File: config.mk
export PLATFORM = ihp-sg13g2
export DESIGN_NAME = up_down_counter_mod
export DESIGN_NICKNAME = d
export VERILOG_FILES = /design/src/rtl/up_down_counter_mod.sv
export SDC_FILE = /design/constraint.sdc
export NUM_CORES = 1
export LEC_CHECK = 0
export ABC_AREA = 1
export BUFFER_PORTS_ARGS = -buffer_cell sg13g2_buf_4
export CORE_AREA = 24 24 87 90
export DETAILED_ROUTE_END_ITERATION = 8
export DIE_AREA = 0 0 111 114
export GPL_TIMING_DRIVEN = 0
export SLEW_MARGIN = 20
export SYNTH_ARGS = -nofsm -noshare
export SYNTH_HDL_FRONTEND = slang
export SYNTH_SLANG_ARGS = --single-unit
File: constraint.sdc
create_clock -name clk -period 0.9 [get_ports clk]
set_input_delay 0 -clock clk [delete_from_list [all_inputs] [get_ports clk]]
set_output_delay 0 -clock clk [all_outputs]
set_load 0.05 [all_outputs]
File: src/rtl/up_down_counter_mod.sv
// Modulo-N up/down counter with enable, clamped parallel load, wrap/saturate mode,
// registered carry/borrow pulses and a sticky overflow flag.
module up_down_counter_mod #(
    parameter int unsigned WIDTH    = 8,
    parameter int unsigned MAX_VAL  = (2 ** WIDTH) - 1,
    parameter bit          SATURATE = 1'b0
) (
    input  logic             clk,
    input  logic             reset,
    input  logic             en,
    input  logic             up_down,
    input  logic             load,
    input  logic [WIDTH-1:0] load_val,
    input  logic             ovf_clr,
    output logic [WIDTH-1:0] count,
    output logic             carry,
    output logic             borrow,
    output logic             at_max,
    output logic             at_min,
    output logic             ovf
);

    localparam logic [WIDTH-1:0] MAX_C = WIDTH'(MAX_VAL);

    logic [WIDTH-1:0] count_d;
    logic             carry_d;
    logic             borrow_d;
    logic             ovf_d;
    logic [WIDTH:0]   count_inc;
    logic [WIDTH-1:0] count_dec;

    assign at_max = (count == MAX_C);
    assign at_min = (count == '0);

    // Increment at WIDTH+1 bits so a full-range modulus never aliases.
    assign count_inc = {1'b0, count} + (WIDTH + 1)'(1);
    assign count_dec = count - WIDTH'(1);

    // Next-state: load beats count enable; limits either wrap or hold.
    always_comb begin
        count_d  = count;
        carry_d  = 1'b0;
        borrow_d = 1'b0;
        if (load) begin
            count_d = (load_val > MAX_C) ? MAX_C : load_val;
        end else if (en) begin
            if (up_down) begin
                if (at_max) begin
                    carry_d = 1'b1;
                    count_d = SATURATE ? count : '0;
                end else begin
                    count_d = count_inc[WIDTH-1:0];
                end
            end else begin
                if (at_min) begin
                    borrow_d = 1'b1;
                    count_d  = SATURATE ? count : MAX_C;
                end else begin
                    count_d = count_dec;
                end
            end
        end
        // A same-cycle event overrides the clear.
        ovf_d = carry_d | borrow_d | (ovf & ~ovf_clr);
    end

    always_ff @(posedge clk or posedge reset) begin
        if (reset) begin
            count  <= '0;
            carry  <= 1'b0;
            borrow <= 1'b0;
            ovf    <= 1'b0;
        end else begin
            count  <= count_d;
            carry  <= carry_d;
            borrow <= borrow_d;
            ovf    <= ovf_d;
        end
    end

endmodule

==> impl_metrics.yaml, run 1 <==
clock_network:
  root_buffer: "sg13g2_buf_2"
  clk_pin_slew_worst_paths_ps: 70
  cts.path.max_buffers: 2
  cts_inserted_buffers: 3
  skew_pair_late_insertion_delay_ps: 170
  tritoncts_num_sinks: 11
  cts_htree_levels: 1
  cts_tree: "done"
synth:
  mappedNetlistNets: 113
  synth_seq_area_share_pct: 40.9
  synth.cell_area_sq_mm: 0.00132
  yosys.cell_types.count: 19
  synth.avg_cell_area_sq_um: 13.3
  synth.yosys.warnings: 1
  postSynthRegisterBits: 11
  synthCells: 99
worst_setup_path:
  rr_worst_depth: 6
  rr_endpoint: "ovf"
  critPathCaptureType: "flip-flop"
  critical_path.max_fanout: 4
  worst_path_largest_cell_delay_ps: 230
  setup.worst_path.start_class: "flip-flop"
  critical_path.most_common_cell: "sg13g2_nand3_1"
  path_cells: "nand2_2 > nor2_2 > nand3_1 > nor3_2 > nand3_1 > nand3_1"
  reg2reg_setup_slack_ps: -30
  timing.setup.critical_path_class: "flip-flop to flip-flop"
  critical_path_required_ps: 950
  regToRegStartpoint: "count[0]"
  worst-endpoint-arrival_ps: 980
  cp_slowest_cell: "sg13g2_dfrbpq_2"
sta:
  final_max_slew_viol_count: 0
  setup_ws_ps: -33.0
  maxSlewHeadroom_pct: 88.9
  worst_clock_skew_ps: 8.12
  hold_viol_final: 0
  setup_violations: 6
  setup_repair_after_global_routing_missed_its_margin: "yes"
  tightestPinTransition_ps: 278
  post-route-period-util_pct: 104
  fanout_violations: 0
  final.min_clock_period_ps: 933
  clock.fmax_mhz: 1070
  timing.setup.tns_ps: -113
power_and_ir_drop:
  pwr-share-clk_pct: 14.0
  pwr-share-comb_pct: 28.7
  worst_ir_drop_vdd_mv: 5.38
  pwr_density_cell_mw_per_mm2: 680
  p_sw_uw: 359
  post-layout-total-power_uw: 1300
  static-leakage-power_uw: 0.129
  swShare_pct: 27.6
  p_seq_share_pct: 57.3
  p_int_uw: 940
cells_and_area:
  multi_input_comb_area_sq_um: 706
  non_filler_instance_count_after_layout: 146
  share_of_final_layout_standard_cells_stronger_than_drive_strength_1_pct: 39.7
  layout.cell_area.non_filler_sq_mm: 0.00191
  count_of_fill_cells_added_during_filler_insertion: 240
  layout.area.seq_sq_um: 552
  antenna_cells: 0
  area_delta_synth_final_pct: 45.0
  finalNetCount: 161
flow_run:
  maxCapViolations: 0
route:
  ant_nets: 0
  metal4RoutedLength_um: 45
  routed_metal3_length_mm: 1.51
  drtIter0Drc: 71
  detailroute.via_count: 801
  wirelength_metal2_mm: 1.83
  route.detailed.vias_per_inst: 5.49
  wl_mm: 3.38
  drt_drc_violations_left: 0
  wl_per_cell_um: 23.2
  initial_drt_pass_iterations: 4
outcome:
  violations: "setup timing"
  run_status: "finished with violations"
floorplanning:
  io_pins: 27
  overall_die_width_um: 111
  initial_core_util_pct: 34.6
  chip_height_um: 114
  fp-row-count: 16
  floorplan.tapcells: 0
  placeableCoreArea_sq_mm: 0.00380
  floorplan.die_area_sq_mm: 0.0127
grt:
  pin_count_of_the_biggest_net_entering_global_routing: 9
  via_count_of_the_first_global_routing_pass: 846
  grt.overflow.total: 0
  track_usage_pct: 3.99
  grt_first_pass_wirelength_mm: 5.47
  antenna_found_initial: 0
worst_hold_path:
  worst_hold_path_endpoint: "count[0]"
  hold_path_class: "input port to flip-flop"
  holdPathStages: 3
  worst_hold_launch: "load_val[0]"
placed_design:
  dpl.cell_count: 128
  port_buffers: 26
  standard_cell_area_after_detailed_placement_sq_mm: 0.00173
  gp_congestion: 0.523
  detailed_place_hpwl_mm: 2.52
## metal layers
layer,GRT usage (%),up-vias,part of all wire [%]
Metal1,-,435,-
Metal4,0,0,1.3
Metal3,6.37,11,45
Metal2,10.1,355,54
Metal5,0,-,0
## state kept, by name, summed over array words and instances (netlist names)
name / count
count: 8
borrow: 1
carry: 1
ovf: 1
## power by group through the flow
stage               sequential [uW]  combinational [uW]  clock [uW]
global route                    745                 409         219
CTS                             741                 365         189
detailed placement              770                 316           0
finish                          744                 373         182
floorplan                       833                 124           0
global placement                767                 308           0
## cells in the final DEF (no fill, tap or decap), types with 3 or more instances in the layout
cell type | netlist | final
sg13g2_a22oi_1 | 5 | 5
sg13g2_buf_4 | 0 | 24
sg13g2_nand3_1 | 15 | 15
sg13g2_nor3_2 | 3 | 3
sg13g2_inv_2 | 2 | 5
sg13g2_buf_1 | 0 | 14
sg13g2_dfrbpq_2 | 0 | 7
sg13g2_nand2_1 | 16 | 14
sg13g2_dfrbpq_1 | 11 | 4
sg13g2_o21ai_1 | 6 | 6
sg13g2_nor2_2 | 4 | 4
sg13g2_inv_1 | 11 | 9
sg13g2_nand2b_1 | 4 | 4
sg13g2_nor2_1 | 6 | 6
sg13g2_nand2_2 | 4 | 6
sg13g2_buf_2 | 1 | 6
## cells in the mapped netlist (all sizes together)
cell type / count / area [sq um]
nor3: 5 / 67.1
nor2: 10 / 87.1
nand2b: 4 / 36.3
buf: 1 / 9.07
a21oi: 2 / 18.1
dfrbpq: 11 / 539
nand3: 15 / 136
o21ai: 6 / 54.4
a221oi: 1 / 14.5
xnor2: 2 / 29.0
inv: 13 / 74.4
nand4: 1 / 10.9
a22oi: 5 / 54.2
nand2: 20 / 160
nor2b: 3 / 27.2
## layout make-up
cell class / instances / area share [%]
multi-input combinational: 74 / 36.9
sequential: 11 / 28.9
timing repair buffer: 43 / 27.8
inverter: 13 / 4.18
clock buffer: 3 / 1.42
buffer: 1 / 0.475
clock inverter: 1 / 0.285
## how the worst max path moves through the flow
stage	startpoint	to
final	count[0]	ovf
after floorplan	count[1]	ovf
after global routing	count[0]	ovf
after detailed placement	count[3]	ovf
after CTS	count[0]	at_max
after global placement	count[3]	ovf
## critical path, delay by kind of cell, from the launching register on
kind / cells / cell delay, ps
and+or+nand+nor: 6 / 580
DFF: 1 / 230
## logic make-up after synthesis
kind of cell,synth area share [%]
flip-flops,40.9
AO/OA/AOI/OAI,10.7
buffers and inverters,6.34
AND/OR/NAND/NOR,39.8
XOR/XNOR,2.20
## stage by stage
stage                     worst slack [ps]  hold slack (ps)  util (%)
final                                -33.0             16.4      50.2
after global routing                  -135             5.41      50.2
after CTS                            -35.4             8.47      49.4
after detailed placement             -20.6              181      45.5
after global placement               -5.14              178      44.9
after floorplan                       -292             94.9         -
## repair_timing
action / CTS / global route
setup buffers: 11 / 2
cloned: 0 / 0
gates resized for setup: 3 / 6
endpoints found under the hold margin: 2 / 0
hold buffers: 1 / 0
pin swaps: 6 / 5
setup endpoints to repair: 8 / 11
(Power assumes the default switching activity.)
==> run 2: changes to the inputs <==
Settings changed: MAX_ROUTING_LAYER set to Metal4.
Clock period 0.9 ns to 1.1 ns, I/O delays scaled along.
==> impl_metrics.yaml, run 2 (synthesis gave the netlist of run 1 again) <==
sta:
  clock.fmax_mhz: 1020
  fanout_violations: 0
  setup_ws_ps: 117
  worst_clock_skew_ps: 9.09
  hold_viol_final: 0
  setup_violations: 0
  post-route-period-util_pct: 89.3
  final_max_slew_viol_count: 0
  final.min_clock_period_ps: 983
  maxSlewHeadroom_pct: 89.5
  tightestPinTransition_ps: 264
  setup_repair_after_global_routing_missed_its_margin: "yes"
cells_and_area:
  non_filler_instance_count_after_layout: 133
  most_common_library_cell_in_the_layout_ignoring_fill_and_taps: "sg13g2_buf_4"
  finalNetCount: 148
  multi_input_comb_area_sq_um: 695
  number_of_flip_flops_in_the_largest_register: 8
  count_of_fill_cells_added_during_filler_insertion: 239
  share_of_final_layout_standard_cells_stronger_than_drive_strength_1_pct: 37.6
  layout.cell_area.non_filler_sq_mm: 0.00179
  layout.cells.most_common_list: "25 x sg13g2_buf_4, 16 x sg13g2_nand2_1, 15 x sg13g2_nand3_1, 12 x sg13g2_inv_1, 7 x sg13g2_dfrbpq_2"
  antenna_cells: 0
  area_delta_synth_final_pct: 35.7
  layout.area.seq_sq_um: 552
  largest_register: "count"
  finalCoreUtilization_pct: 47.0
clock_network:
  cts.path.max_buffers: 2
  skew_pair_late_insertion_delay_ps: 170
  tritoncts_num_sinks: 11
  root_buffer: "sg13g2_buf_2"
  clk_pin_slew_worst_paths_ps: 70
  cts_inserted_buffers: 3
  cts_setup_buffers: 0
  cts_htree_levels: 1
  cts_tree: "done"
grt:
  track_usage_pct: 5.16
  grt.overflow.total: 0
  via_count_of_the_first_global_routing_pass: 794
  pin_count_of_the_biggest_net_entering_global_routing: 9
  antenna_found_initial: 0
  grt_first_pass_wirelength_mm: 5.02
worst_setup_path:
  reg2reg_setup_slack_ps: 120
  critPathCaptureType: "flip-flop"
  rr_worst_depth: 6
  timing.setup.critical_path_class: "flip-flop to flip-flop"
  worst-endpoint-arrival_ps: 1030
  critical_path.max_fanout: 8
  rr_endpoint: "ovf"
  critical_path_required_ps: 1150
  regToRegStartpoint: "count[3]"
  setup.worst_path.start_class: "flip-flop"
placed_design:
  detailed_place_hpwl_mm: 2.52
  standard_cell_area_after_detailed_placement_sq_mm: 0.00173
  place_worst_setup_slack_ps: 179
  gp_congestion: 0.647
  dpl.cell_count: 128
  port_buffers: 26
route:
  initial_drt_pass_iterations: 4
  detailroute.via_count: 736
  route.detailed.vias_per_inst: 5.53
  ant_nets: 0
  drt_drc_violations_left: 0
  wl_per_cell_um: 23.4
  drtIter0Drc: 55
  wl_mm: 3.12
floorplanning:
  chip_height_um: 114
  placeableCoreArea_sq_mm: 0.00380
  io_pins: 27
  floorplan.die_area_sq_mm: 0.0127
  fp-row-count: 16
  overall_die_width_um: 111
  floorplan.tapcells: 0
  initial_core_util_pct: 34.6
worst_hold_path:
  worst_hold_launch: "load_val[0]"
  hold_path_class: "input port to flip-flop"
  holdPathStages: 3
  worst_hold_path_endpoint: "count[0]"
power_and_ir_drop:
  static-leakage-power_uw: 0.136
  pwr_density_cell_mw_per_mm2: 573
  worst_ir_drop_vdd_mv: 4.41
flow_run:
  maxCapViolations: 0
outcome:
  run_status: "finished, final reports clean"
[run 2: cell types whose count changed in the layout (fill, tap and decap cells not counted)]
cell	change
sg13g2_nand2_2	-2
sg13g2_nor2b_2	-1
sg13g2_buf_4	+1
sg13g2_buf_8	-1
sg13g2_buf_2	-2
sg13g2_nor2b_1	+1
sg13g2_buf_1	-11
sg13g2_inv_1	+3
sg13g2_nand2_1	+2
sg13g2_inv_2	-3
[run 2: worst max path at each step]
stage / startpoint / end / slack, ps / cells after the start
2_1_floorplan: count[1] / ovf / -90 / 6
3_3_place_gp: count[3] / ovf / 190 / 6
3_5_place_dp: count[3] / ovf / 180 / 6
4_1_cts: count[3] / at_max / 90 / 5
5_1_grt: count[0] / ovf / -10 / 6
6_report: count[3] / ovf / 120 / 6
[run 2: where the power goes]
group	internal [uW]	total, uW	switching [uW]
registers	584	620	35.9
clock network	57.4	146	88.8
logic	106	258	152
total	748	1020	277
[run 2: repair_timing]
| item | in CTS | in global routing |
|---|---|---|
| endpoints found under the hold margin | 2 | 0 |
| hold buffers | 1 | 0 |
| gates resized for setup | 0 | 1 |
| setup endpoints to repair | 0 | 1 |
[run 2: critical path, stage by stage (launching register included)]
cell and delay [ps]:
sg13g2_dfrbpq_2 260, sg13g2_nand2_1 90, sg13g2_inv_1 70, sg13g2_nand3_1 110, sg13g2_nor3_2 160, sg13g2_nand3_1 120, sg13g2_nand3_1 60
[run 2: layout make-up]
type	instances	area share, %
Buffer	1	0.508
Clock buffer	3	1.52
Clock inverter	1	0.305
Inverter	13	4.16
Multi-Input combinational cell	74	38.9
Sequential cell	11	30.9
Timing Repair Buffer	30	23.8
[run 2: metrics by stage]
stage | power, uW | hold slack (ps) | TNS (ps)
finish | 1020 | 18.5 | 0
global route | 1080 | 5.32 | -9.97
CTS | 1040 | 8.47 | 0
detailed placement | 889 | 181 | 0
global placement | 880 | 178 | 0
floorplan | 783 | 94.9 | -205
[run 2: layer usage]
| layer | global-route usage, % | vias up | share of wire, % | wire (um) |
|---|---|---|---|---|
| Metal2 | 9.14 | 322 | 52 | 1620 |
| Metal4 | 0 | 0 | 1.4 | 43 |
| Metal1 | - | 406 | - | - |
| Metal5 | - | - | 0 | 0 |
| Metal3 | 6.02 | 8 | 47 | 1450 |
==> run 3: changes to the inputs <==
Settings changed: CELL_PAD_IN_SITES_DETAIL_PLACEMENT set to 1, CELL_PAD_IN_SITES_GLOBAL_PLACEMENT set to 2, CORE_AREA 24 24 87 90 to unset, CORE_MARGIN set to 24, CORE_UTILIZATION set to 32, DIE_AREA 0 0 111 114 to unset, PLACE_DENSITY_LB_ADDON set to 0.1.
==> impl_metrics.yaml, run 3 (synthesis gave the netlist of run 1 again) <==
floorplanning:
  overall_die_width_um: 112
  placeableCoreArea_sq_mm: 0.00386
  initial_core_util_pct: 34.1
  fp-row-count: 16
  floorplan.die_area_sq_mm: 0.0126
  floorplan.tapcells: 0
  chip_height_um: 112
  io_pins: 27
grt:
  grt.overflow.total: 0
  via_count_of_the_first_global_routing_pass: 807
  pin_count_of_the_biggest_net_entering_global_routing: 9
  grt_first_pass_wirelength_mm: 5.16
  track_usage_pct: 5.38
  antenna_found_initial: 0
sta:
  hold_viol_final: 0
  setup_repair_after_global_routing_missed_its_margin: "no"
  fanout_violations: 0
  final.min_clock_period_ps: 990
  final_max_slew_viol_count: 0
  maxSlewHeadroom_pct: 89.2
  setup_violations: 0
  worst_clock_skew_ps: 0.366
  post-route-period-util_pct: 90.0
  timing.hold.ws_ps: 18.1
  clock.fmax_mhz: 1010
  tightestPinTransition_ps: 271
cells_and_area:
  number_of_flip_flops_in_the_largest_register: 8
  finalNetCount: 152
  antenna_cells: 0
  area_delta_synth_final_pct: 37.9
  layout.cells.most_common_list: "25 x sg13g2_buf_4, 16 x sg13g2_nand2_1, 15 x sg13g2_nand3_1, 12 x sg13g2_inv_1"
  largest_register: "count"
  most_common_library_cell_in_the_layout_ignoring_fill_and_taps: "sg13g2_buf_4"
  share_of_final_layout_standard_cells_stronger_than_drive_strength_1_pct: 36.5
route:
  wirelength_metal2_mm: 1.97
  initial_drt_pass_iterations: 3
  wl_mm: 3.46
  wl_per_cell_um: 25.2
  metal4RoutedLength_um: 2
  drt_drc_violations_left: 0
  route.detailed.vias_per_inst: 5.50
  maxUsedRoutingLayer: "Metal4"
  drtIter0Drc: 31
  detailroute.via_count: 753
  ant_nets: 0
  routed_metal3_length_mm: 1.49
worst_setup_path:
  critical_path.max_fanout: 5
  worst-endpoint-arrival_ps: 990
  setup.worst_path.start_class: "flip-flop"
  critPathCaptureType: "primary output"
  critical_path_required_ps: 1100
  timing.setup.critical_path_class: "flip-flop to primary output"
placed_design:
  detailed_place_hpwl_mm: 2.81
  gp_congestion: 0.603
  port_buffers: 26
clock_network:
  cts.path.max_buffers: 2
  skew_pair_late_insertion_delay_ps: 170
  cts_htree_levels: 1
  tritoncts_num_sinks: 11
  cts_tree: "done"
  root_buffer: "sg13g2_buf_2"
  cts_inserted_buffers: 3
  clk_pin_slew_worst_paths_ps: 70
power_and_ir_drop:
  static-leakage-power_uw: 0.123
  worst_ir_drop_vdd_mv: 4.71
  post-layout-total-power_uw: 1040
  pwr_density_cell_mw_per_mm2: 572
flow_run:
  maxCapViolations: 0
outcome:
  run_status: "finished, final reports clean"
worst_hold_path:
  hold_path_class: "input port to flip-flop"
-- run 3: power breakdown --
part / internal, uW / switching (uW)
Combinational: 112 / 165
Clock: 57.5 / 92.5
Sequential: 584 / 28.5
-- run 3: through the flow --
step / setup WS (ps) / TNS [ps] / area (sq um) / instances / util [%]
3_3_place_gp: 182 / 0 / 1710 / 125 / 44.2
2_1_floorplan: -92.5 / -205 / 1330 / 99 / -
3_5_place_dp: 166 / 0 / 1730 / 128 / 44.8
4_1_cts: 85.7 / 0 / 1780 / 133 / 46.1
5_1_grt: 3.38 / 0 / 1820 / 137 / 47.0
6_report: 110 / 0 / 1820 / 137 / 47.0
-- run 3: cell type report --
class                           instances  area, sq um
Multi-Input combinational cell         74          695
Clock buffer                            3         27.2
Inverter                               13         74.4
Fill cell                             299         2040
Sequential cell                        11          552
Timing Repair Buffer                   34          454
Clock inverter                          1         5.44
Buffer                                  1         9.07
-- run 3: routing by layer --
layer   track usage (%)  vias to the layer above
Metal1                -                      413
Metal2             9.84                      338
Metal3             6.09                        2
Metal4                0                        0
Metal5                -                        -
-- run 3: final timing paths --
kind,startpoint,to,slack [ps],cells past startpoint
min in group asynchronous,reset,count[2],110,2
worst max-delay path,count[1],at_min,110,5
worst min-delay path,load_val[0],count[0],20,3
worst max register to register,count[1],ovf,130,6
worst min register to register,count[1],count[1],330,2
max in group asynchronous,reset,borrow,650,3
-- run 3: repair_timing --
item,4_1_cts,5_1_grt
hold buffers,1,0
setup endpoints to repair,0,1
gates resized for setup,0,1
setup buffers,0,4
endpoints found under the hold margin,2,0
-- run 3: worst max-delay path, stage by stage (launching register included) --
cell and delay, ps:
sg13g2_dfrbpq_2 220, sg13g2_buf_1 80, sg13g2_nor3_2 170, sg13g2_inv_2 80, sg13g2_nor3_2 110, sg13g2_buf_4 160
